## src/rtl/lcd_init_seq.sv

```systemverilog
// Init-table sequencer for an ILI9325-class TFT: after the reset stage reports completion it
// replays a fixed table of index/data writes and ms delays. Optional ack timeout: LCD_INIT_ACK_TIMEOUT_EN.
module lcd_init_seq #(
    parameter int unsigned TICKS_PER_MS = 50_000,
    parameter int unsigned ROM_DEPTH    = 32,
    parameter int unsigned ACK_TIMEOUT  = 1_000
) (
    input  logic        clk,
    input  logic        rst_n,
    input  logic        rst_done_n_i,
    output logic        wr_req_o,
    output logic        wr_rs_o,
    output logic [15:0] wr_data_o,
    input  logic        wr_ack_i,
    output logic        busy_o,
    output logic        init_done_o,
    output logic        err_o
);
    localparam int unsigned   AW        = (ROM_DEPTH > 1) ? $clog2(ROM_DEPTH) : 1;
    localparam int unsigned   TW        = (TICKS_PER_MS > 1) ? $clog2(TICKS_PER_MS) : 1;
    localparam logic [AW-1:0] LAST_ADDR = AW'(ROM_DEPTH - 1);
    localparam logic [TW-1:0] LAST_TICK = TW'(TICKS_PER_MS - 1);

    if (TICKS_PER_MS < 1 || ROM_DEPTH < 2 || ACK_TIMEOUT < 1) begin : g_bad_param
        $error("lcd_init_seq: invalid parameter value");
    end

    typedef enum logic [1:0] {
        OP_CMD   = 2'b00,
        OP_DATA  = 2'b01,
        OP_DELAY = 2'b10,
        OP_END   = 2'b11
    } op_e;

    typedef enum logic [2:0] {
        S_IDLE,
        S_FETCH,
        S_WRITE,
        S_DELAY,
        S_DONE,
        S_ERROR
    } state_e;

    function automatic logic [17:0] rom_entry(input logic [AW-1:0] addr);
        case (int'(addr))
            0:       rom_entry = {OP_CMD,   16'h00E5};
            1:       rom_entry = {OP_DATA,  16'h78F0};
            2:       rom_entry = {OP_CMD,   16'h0001};
            3:       rom_entry = {OP_DATA,  16'h0100};
            4:       rom_entry = {OP_DELAY, 16'd50};
            5:       rom_entry = {OP_CMD,   16'h0007};
            6:       rom_entry = {OP_DATA,  16'h0133};
            default: rom_entry = {OP_END,   16'h0000};
        endcase
    endfunction

    state_e          r_state;
    state_e          w_next;
    logic [AW-1:0]   r_ptr;
    logic            r_past_end;
    logic            r_rs;
    logic [15:0]     r_data;
    logic [15:0]     r_ms;
    logic [TW-1:0]   r_tick;
    logic [17:0]     w_entry;
    op_e             w_op;
    logic            w_abort;
    logic            w_delay_done;
    logic            w_advance;

    // Stepping past the last slot without an END behaves as if an END followed it.
    assign w_entry      = r_past_end ? {OP_END, 16'h0000} : rom_entry(r_ptr);
    assign w_op         = op_e'(w_entry[17:16]);
    assign w_abort      = (r_state != S_IDLE) && rst_done_n_i;
    assign w_delay_done = (r_ms == 16'd0) || ((r_ms == 16'd1) && (r_tick == LAST_TICK));
    assign w_advance    = ((r_state == S_WRITE) && wr_ack_i) ||
                          ((r_state == S_DELAY) && w_delay_done);

`ifdef LCD_INIT_ACK_TIMEOUT_EN
    localparam int unsigned CW = $clog2(ACK_TIMEOUT + 1);
    logic [CW-1:0] r_tcnt;
    logic          w_timeout;

    assign w_timeout = (r_tcnt == CW'(ACK_TIMEOUT - 1));

    always_ff @(posedge clk) begin
        if (rst_n) begin
            r_tcnt <= '0;
        end else if (r_state == S_FETCH) begin
            r_tcnt <= '0;
        end else if (r_state == S_WRITE && !wr_ack_i) begin
            r_tcnt <= r_tcnt + CW'(1);
        end
    end
`endif

    always_ff @(posedge clk) begin
        if (rst_n) begin
            r_state <= S_IDLE;
        end else begin
            r_state <= w_next;
        end
    end

    always_ff @(posedge clk) begin
        if (rst_n) begin
            r_ptr      <= '0;
            r_past_end <= 1'b0;
            r_rs       <= 1'b0;
            r_data     <= '0;
            r_ms       <= '0;
            r_tick     <= '0;
        end else if (w_abort || r_state == S_IDLE) begin
            r_ptr      <= '0;
            r_past_end <= 1'b0;
        end else begin
            case (r_state)
                S_FETCH: begin
                    if (w_op == OP_CMD || w_op == OP_DATA) begin
                        r_rs   <= w_entry[16];
                        r_data <= w_entry[15:0];
                    end
                    if (w_op == OP_DELAY) begin
                        r_ms   <= w_entry[15:0];
                        r_tick <= '0;
                    end
                end
                S_DELAY: begin
                    // ms counter steps down once per full tick period; no ms*ticks product.
                    if (!w_delay_done) begin
                        if (r_tick == LAST_TICK) begin
                            r_tick <= '0;
                            r_ms   <= r_ms - 16'd1;
                        end else begin
                            r_tick <= r_tick + TW'(1);
                        end
                    end
                end
                default: ;
            endcase
            if (w_advance) begin
                if (r_ptr == LAST_ADDR) begin
                    r_past_end <= 1'b1;
                end else begin
                    r_ptr <= r_ptr + AW'(1);
                end
            end
        end
    end

    always_comb begin
        w_next      = r_state;
        wr_req_o    = 1'b0;
        busy_o      = 1'b0;
        init_done_o = 1'b0;
        err_o       = 1'b0;
        wr_rs_o     = r_rs;
        wr_data_o   = r_data;
        case (r_state)
            S_IDLE: begin
                if (!rst_done_n_i) w_next = S_FETCH;
            end
            S_FETCH: begin
                busy_o = 1'b1;
                case (w_op)
                    OP_CMD, OP_DATA: w_next = S_WRITE;
                    OP_DELAY:        w_next = S_DELAY;
                    default:         w_next = S_DONE;
                endcase
            end
            S_WRITE: begin
                busy_o   = 1'b1;
                wr_req_o = 1'b1;
                if (wr_ack_i) begin
                    w_next = S_FETCH;
`ifdef LCD_INIT_ACK_TIMEOUT_EN
                end else if (w_timeout) begin
                    w_next = S_ERROR;
`endif
                end
            end
            S_DELAY: begin
                busy_o = 1'b1;
                if (w_delay_done) w_next = S_FETCH;
            end
            S_DONE: begin
                init_done_o = 1'b1;
            end
            S_ERROR: begin
`ifdef LCD_INIT_ACK_TIMEOUT_EN
                err_o = 1'b1;
`endif
            end
            default: w_next = S_IDLE;
        endcase
        if (w_abort) w_next = S_IDLE;
    end

endmodule

```

## config.mk

```make
export PLATFORM = asap7
export DESIGN_NAME = lcd_init_seq
export DESIGN_NICKNAME = d
export VERILOG_FILES = /design/src/rtl/lcd_init_seq.sv
export SDC_FILE = /design/constraint.sdc
export NUM_CORES = 1
export LEC_CHECK = 0
export BUFFER_PORTS_ARGS = -buffer_cell BUFx4_ASAP7_75t_R
export CELL_PAD_IN_SITES_DETAIL_PLACEMENT = 0
export CELL_PAD_IN_SITES_GLOBAL_PLACEMENT = 2
export CORE_MARGIN = 2.5
export CORE_UTILIZATION = 42
export CORNER = TC
export DETAILED_ROUTE_END_ITERATION = 8
export HOLD_SLACK_MARGIN = 10.0
export PLACE_DENSITY_LB_ADDON = 0.1
export SYNTH_ARGS = -nofsm -noshare
export SYNTH_HDL_FRONTEND = slang
export SYNTH_SLANG_ARGS = --single-unit
```

## constraint.sdc

```tcl
# times in ps, capacitances in fF
create_clock -name clk -period 620 [get_ports clk]
set_clock_uncertainty 20 [all_clocks]
set_input_delay 124 -clock clk [delete_from_list [all_inputs] [get_ports clk]]
set_output_delay 124 -clock clk [all_outputs]
set_load 2 [all_outputs]
```

==> flow_summary.ini, run 1 <==
[run_status]
outcome = finished, final reports clean

[global_routing]
grt_util_m4_pct = 2.16
grt_pass1_vias = 2952
grt-ovfl-total = 0
grt_util_m3_pct = 8.69
grt_pass1_wl_mm = 1.48
grt_usage_pct = 4.88
m2_usage_pct = 11.9
grt_max_degree = 27
busiest_layer = M2

[final_layout]
area_delta_synth_final_pct = 7.14
layout-drive-gt1-share_pct = 22.1
post-route-util_pct = 46.9
fin_nets = 396
n_antenna_cell = 0
postLayoutCellArea_um2 = 48.3

[critical_path]
reg2reg_to = r_tick[12]
cp_max_fo = 20
cp-start-kind = register
cp.required_ps = 646
reg2reg_from = r_state[2]
regToRegSetupSlack_ps = 209
cp-end-kind = register
r2r_cells = 8
crit_type = reg2reg
cpLargestDelayFamily = simple AND/OR/NAND/NOR gates
cp_slowest_cell = DFFHQNx1
path_buf_inv = 2
worst_path_largest_cell_delay_ps = 85
cp_common_cell = OR3x1
arrival_ps = 437
crit_cells = 8
crit_chain = INVx1, OR3x1, BUFx3, OR2x2, AO21x1, OR3x1, OR5x1, OAI21x1

[run]
maxCapViolations = 0

[cts]
cts_tree = done
clock_latency_ps = 63
cts_root_buf = BUFx2
cts_buffers = 5
cts_setup_buffers = 0
htree_levels = 2
clk_pin_slew_ps = 49
cts_hold_buf = 0
cts_resized = 0
cts_sinks = 50
ctsLongestPathBuffers = 2

[synth]
async_flop_share_pct = 0
synthDominantCellAreaShare_pct = 32.3
syn-instance-count = 391
synth_comb_area_leader = simple AND/OR/NAND/NOR gates
yosysTopAreaCell = DFFHQNx1
synth-seq-cells = 50
yosysSeqAreaShare_pct = 32.3
synth_ff_type = DFFHQNx1
ys_warn_count = 1
synth-adder-area-share_pct = 0
yosys.area_share.xor_xnor_pct = 2.13
synth-compound-area-share_pct = 25.1
synth.avg_cell_area_um2 = 0.115
synthTopCellsByCount = DFFHQNx1, INVx1, AND3x1, AO21x1
ys_types = 26
synthSimpleGateAreaFrac_pct = 30.5
synth_area_leaders = DFFHQNx1, AND3x1, AO21x1
syn_area_um2 = 45.1

[floorplanning]
die_area_um2 = 236
coreArea_um2 = 103
start_util_pct = 43.8
die_w_um = 15.4
fp-row-count = 37
ioPinCount = 25
die_h_um = 15.4

[route]
wl_m4_um = 78
drt_wl_total_um = 931
via_per_inst = 7.07
drt_first_pass_iters = 3
dr.first_iter.drc_count = 79
m2_length_um = 416
drc = 0
vias = 3302
wl_m3_um = 416
routedWlPerCell_um = 1.99
drtAntennaViolNets = 0

[sta]
period_needed_ps = 411
maxSlewViolCount = 0
timing_hold_violations_final = 0
fmax_mhz = 2430
rsz0062_at_grt = no
finalSetupTns_ps = 0
fin_crit_sh_pct = 66.3
slew-limit-headroom_pct = 39.6
worstMarginPinSlew_ps = 193
setup_viol = 0

[power]
vdd_drop_max_mv = 2.77
p_leak_nw = 47.7
power.density_nw_per_um2 = 4000

[min_path]
worstHoldStart = wr_data_o[0]
hp-class = reg2reg
hold_depth = 2
min_to = wr_data_o[0]

[placement]
placed_cell_area_um2 = 47.2
portBuffers = 19
dpl.hpwl_um = 660
gp_congestion = 0.534
## worst min-delay path: stages (launching register included)
cell	delay, ps
DFFHQNx1	62
NAND2x1	10
AND3x1	16
## worst max path at each step
stage	startpoint	end	slack, ps
after detailed placement	rst_n	r_ms[10]	202
after CTS	r_state[2]	r_tick[12]	211
after floorplan	r_tick[0]	r_tick[15]	252
final	r_state[2]	r_tick[12]	209
after global placement	rst_n	r_ms[10]	208
after global routing	r_state[2]	r_tick[12]	197
## cell type report
type                       count  area [um^2]
clock buffer                   8         1.12
fill                         562         54.7
inverter                      50         2.19
multi-input combinational    260         26.0
sequential                    50         14.6
tap                           74         2.16
tie                            5        0.219
timing repair buffer          20         2.03
## flip-flops by register name (all words and copies together), names as in the netlist
signal / flops
r_tick: 16
wr_rs_o: 1
r_past_end: 1
r_ms: 16
r_state: 3
r_ptr: 5
wr_data_o: 8
## per-layer routing
metal | vias up | part of all wire [%]
M1 | 1345 | -
M2 | 1785 | 45
M5 | 0 | 2.0
M3 | 154 | 45
M6 | 0 | 0
M7 | - | 0
M4 | 18 | 8.4
## through the flow
stage / hold WS, ps / worst slack (ps) / power (mW) / cells
2_1_floorplan: 42.6 / 252 / 0.126 / 395
3_3_place_gp: 45.4 / 208 / 0.132 / 459
3_5_place_dp: 45.5 / 202 / 0.131 / 459
4_1_cts: 45.2 / 211 / 0.195 / 467
5_1_grt: 47.0 / 197 / 0.199 / 467
6_report: 44.8 / 209 / 0.193 / 467
## kinds of logic after synthesis
group | Yosys count
simple gates | 152
compound gates | 102
buf+inv | 80
flops | 50
xor+xnor | 6
other cells | 1
## power breakdown
group          internal, mW  total (mW)  leakage (nW)  switching (mW)
Sequential           0.0979       0.100          11.0         0.00236
Clock                0.0338      0.0664          1.50          0.0326
Combinational        0.0120      0.0264          35.2          0.0144
Total                 0.144       0.193          47.7          0.0494
## cells in the final DEF, fill, tap and decap left out, types with 2 or more instances in the layout
cell	count
AOI21x1	16
AO32x1	5
XNOR2x2	6
AND5x1	3
TIELOx1	5
AOI211x1	4
AO22x1	2
OR4x1	7
BUFx2	5
AND2x2	12
AND3x1	30
OA21x2	13
OR2x2	9
NOR2x1	20
OA211x2	18
OR3x1	25
AO21x1	30
BUFx4	19
AND4x1	15
DFFHQNx1	50
AO221x1	3
NAND2x1	29
OAI21x1	10
INVx1	50
OR5x1	2
No activity file was read; power rests on OpenSTA's default activity.
==> inputs of run 2 (changes only) <==
- ABC_AREA: default -> 1
- CORE_UTILIZATION: 42 -> 39
- clock period: 620 -> 400 ps (I/O delays scaled with it)
==> flow_summary.ini, run 2 <==
[cts]
htree_levels = 2
clk_pin_slew_ps = 27
cts_tree = done
cts_setup_buffers = 0
ctsLongestPathBuffers = 2
cts_hold_buf = 0
cts_root_buf = BUFx4
cts_resized = 0
cts_sinks = 50
clock_latency_ps = 62
cts_buffers = 5

[power]
power_frac_seq_pct = 49.7
power.share.combinational_pct = 17.3
switching_share_pct = 27.3
pwr-share-clk_pct = 33.0
p_leak_nw = 54.8
vdd_drop_max_mv = 2.16
p_int_uw = 226
power.switching_uw = 84.9
power.density_nw_per_um2 = 5480

[final_layout]
layout_common_cells = NAND2x1, INVx1, DFFHQNx1
final_common_cell = NAND2x1
n_antenna_cell = 0
area_delta_synth_final_pct = 8.29
fin_nets = 481
layout-drive-gt1-share_pct = 22.6

[critical_path]
arrival_ps = 413
crit_type = reg2reg
regToRegSetupSlack_ps = 25
cp-end-kind = register
cp_max_fo = 12
cp-start-kind = register
cp.required_ps = 437

[synth]
synth-adder-area-share_pct = 0
synth-compound-area-share_pct = 27.2
synth-seq-cells = 50
synth_comb_area_leader = simple AND/OR/NAND/NOR gates
synthDominantCellAreaShare_pct = 27.8
syn-instance-count = 462
ys_warn_count = 1
synth.avg_cell_area_um2 = 0.113
yosys.area_share.xor_xnor_pct = 2.14
ys_types = 33
synth_ff_type = DFFHQNx1
synthMostInstantiatedCell = NAND2x1
syn_area_um2 = 52.4
async_flop_share_pct = 0
synth_area_leaders = DFFHQNx1, NAND2x1, AOI21x1
yosysSeqAreaShare_pct = 27.8
synthSimpleGateAreaFrac_pct = 33.2
synthTopCellsByCount = NAND2x1, INVx1, DFFHQNx1
yosysTopAreaCell = DFFHQNx1

[sta]
period_needed_ps = 375
maxSlewViolCount = 0
setup_slack_ps = 24.5
worstMarginPinSlew_ps = 99.1
setup_viol = 0
finalSetupTns_ps = 0
fin_crit_sh_pct = 93.9
slew-limit-headroom_pct = 69.0
rsz0062_at_grt = no
fmax_mhz = 2660
timing_hold_violations_final = 0

[global_routing]
grt_pass1_wl_mm = 1.68
grt_usage_pct = 4.63
grt_pass1_vias = 3447
grt_max_degree = 30
grt-ovfl-total = 0

[placement]
dpl.hpwl_um = 780
place_ws_ps = 25.1
gp_congestion = 0.525
portBuffers = 19

[route]
drt_wl_total_mm = 1.04
routedWlPerCell_um = 1.84
drc = 0
dr.first_iter.drc_count = 69
vias = 3594
drtAntennaViolNets = 0
via_per_inst = 6.40
drt_first_pass_iters = 3

[floorplanning]
fp-row-count = 42
die_area_um2 = 275
start_util_pct = 40.2
coreArea_um2 = 130
ioPinCount = 25
die_w_um = 16.6
die_h_um = 16.6

[min_path]
hp-class = in2reg

[run_status]
outcome = finished, final reports clean

[run]
maxCapViolations = 0
## run 2: per-stage QoR
step                      instance area, um^2  util, %  total power, mW  hold slack [ps]  cells
after floorplan                          52.6        -            0.204             36.7    466
after CTS                                56.8     43.5            0.315             32.6    562
after detailed placement                 55.7     42.7            0.216             39.0    554
after global routing                     56.8     43.5            0.321             32.6    562
final                                    56.8     43.5            0.311             36.2    562
after global placement                   55.7     42.7            0.216             39.0    554
## run 2: metal layers
| layer | track usage, % | up-vias | wire length [um] |
|---|---|---|---|
| M7 | 0 | - | 0 |
| M1 | - | 1503 | - |
| M6 | 0 | 0 | 0 |
| M3 | 9.60 | 99 | 516 |
| M4 | 1.87 | 22 | 66 |
| M2 | 9.66 | 1970 | 423 |
| M5 | 1.21 | 0 | 29 |
## run 2: final cells by class
| class | instances | area, um^2 |
|---|---|---|
| Clock buffer | 7 | 1.02 |
| Clock inverter | 1 | 0.0729 |
| Fill cell | 722 | 73.7 |
| Inverter | 64 | 2.84 |
| Multi-Input combinational cell | 322 | 32.8 |
| Sequential cell | 50 | 14.6 |
| Tap cell | 84 | 2.45 |
| Tie cell | 5 | 0.219 |
| Timing Repair Buffer | 29 | 2.81 |
## run 2: final timing paths
| kind | from | to | cells past startpoint |
|---|---|---|---|
| setup reg to reg | r_state[0] | r_tick[10] | 8 |
| setup / recovery | r_state[0] | r_tick[10] | 8 |
| hold reg to reg | r_tick[6] | r_tick[6] | 1 |
| hold / removal | rst_done_n_i | r_state[2] | 3 |
## run 2: power by group through the flow
stage	logic, mW	clock network, mW	registers, mW
2_1_floorplan	0.0431	0	0.161
3_3_place_gp	0.0548	0	0.161
3_5_place_dp	0.0545	0	0.161
4_1_cts	0.0547	0.105	0.154
5_1_grt	0.0570	0.110	0.155
6_report	0.0538	0.103	0.154
## run 2: cells by family after synthesis
kind of cell,after synthesis
xor gates and xnor gates,7
buffers and inverters,89
other,1
AOI/OAI and AO/OA,133
and+or+nand+nor,182
DFF,50
## run 2: critical path, cell delays in order (launching register included)
cell,delay [ps]
DFFHQNx1,67
INVx1,29
AND3x1,62
INVx1,38
OAI21x1,47
NAND2x2,41
BUFx3,37
NAND2x1,15
AOI21x1,12
==> inputs of run 3 (changes only) <==
- CORE_UTILIZATION: 39 -> 40
- CTS_BUF_LIST: default -> BUFx8_ASAP7_75t_R
==> flow_summary.ini, run 3 (synthesis gave the netlist of run 2 again) <==
[run_status]
outcome = finished, final reports clean

[run]
maxCapViolations = 0

[route]
vias = 3546
via_per_inst = 6.32
drtAntennaViolNets = 0
dr.first_iter.drc_count = 87
drt_first_pass_iters = 3
drt_wl_total_mm = 1.03
drc = 0
routedWlPerCell_um = 1.83

[power]
power.share.combinational_pct = 17.6
power.switching_uw = 84.7
power.density_nw_per_um2 = 5380
p_int_uw = 221
pwr-share-clk_pct = 31.5
p_leak_nw = 55.1
power_frac_seq_pct = 50.9
switching_share_pct = 27.7
vdd_drop_max_mv = 2.03

[placement]
dpl.hpwl_um = 764
place_ws_ps = 27.7
gp_congestion = 0.535
portBuffers = 19

[critical_path]
path_buf_inv = 2
cp-start-kind = register
crit_type = reg2reg
crit_chain = NAND2x2, NOR2x2, NAND2x2, NOR2x2, INVx2, OAI21x1, OAI21x1, NAND2x2, BUFx3, NAND2x1, AOI21x1
cp_common_cell = NAND2x2
cp_max_fo = 13
cp_slowest_cell = DFFHQNx1
cp.required_ps = 424
cp-end-kind = register
cpLargestDelayFamily = simple AND/OR/NAND/NOR gates
worst_path_largest_cell_delay_ps = 72
arrival_ps = 403

[sta]
finalSetupTns_ps = 0
timing_hold_violations_final = 0
setup_slack_ps = 20.6
period_needed_ps = 379
slew-limit-headroom_pct = 67.7
rsz0062_at_grt = no
fin_crit_sh_pct = 94.9
worstMarginPinSlew_ps = 103
fmax_mhz = 2640
maxSlewViolCount = 0
setup_viol = 0

[global_routing]
grt_usage_pct = 4.78
grt_max_degree = 30
grt_pass1_wl_mm = 1.64
grt-ovfl-total = 0
grt_pass1_vias = 3244

[floorplanning]
start_util_pct = 41.6
ioPinCount = 25
die_w_um = 16.4
die_area_um2 = 271
coreArea_um2 = 126
die_h_um = 16.4
fp-row-count = 41

[cts]
clk_pin_slew_ps = 19
cts_buffers = 5
cts_setup_buffers = 0
clock_latency_ps = 51
cts_resized = 0
cts_sinks = 50
cts_hold_buf = 0
cts_tree = done
htree_levels = 2
ctsLongestPathBuffers = 2
cts_root_buf = BUFx8

[final_layout]
fin_nets = 482
n_antenna_cell = 0
multi_input_area_um2 = 32.8
layout_common_cells = INVx1, NAND2x1, DFFHQNx1
area_delta_synth_final_pct = 8.35
post-route-util_pct = 45.0
n_fill_cell = 671
layout-drive-gt1-share_pct = 22.3
seq_area_um2 = 14.6

[min_path]
hp-class = reg2reg
==> run 3: power by group through the flow <==
stage	registers (mW)	clock network [mW]	logic, mW
after detailed placement	0.161	0	0.0546
final	0.155	0.0962	0.0539
after global placement	0.161	0	0.0548
after CTS	0.155	0.0991	0.0548
after global routing	0.155	0.105	0.0573
after floorplan	0.161	0	0.0431
==> run 3: path summary, 6_finish.rpt <==
check,start,to,slack (ps),cells past startpoint
min reg2reg,r_tick[6],r_tick[6],39,1
max reg2reg,r_ms[0],r_tick[10],21,11
min,r_tick[6],r_tick[6],39,1
max,r_ms[0],r_tick[10],21,11
==> run 3: routing by layer <==
layer,wire length [um],share of wire (%),global-route usage [%]
M6,0,0,0
M7,0,0,0
M2,463,45,11.1
M3,473,46,8.99
M4,69,6.7,2.17
M5,22,2.1,1.01
==> run 3: stage by stage <==
step,power [mW],cells,hold slack (ps),instance area (um^2)
global placement,0.216,553,39.3,55.8
CTS,0.309,561,40.1,56.8
global route,0.317,561,43.1,56.8
floorplan,0.204,466,36.7,52.6
finish,0.306,561,39.4,56.8
detailed placement,0.216,553,39.8,55.8
==> run 3: cell type report <==
class | instances | share of cell area [%]
sequential | 50 | 25.7
tap | 82 | 4.21
inverter | 64 | 5.01
tie | 5 | 0.385
multi-input combinational | 322 | 57.7
timing repair buffer | 30 | 5.21
clock inverter | 3 | 0.282
clock buffer | 5 | 1.54
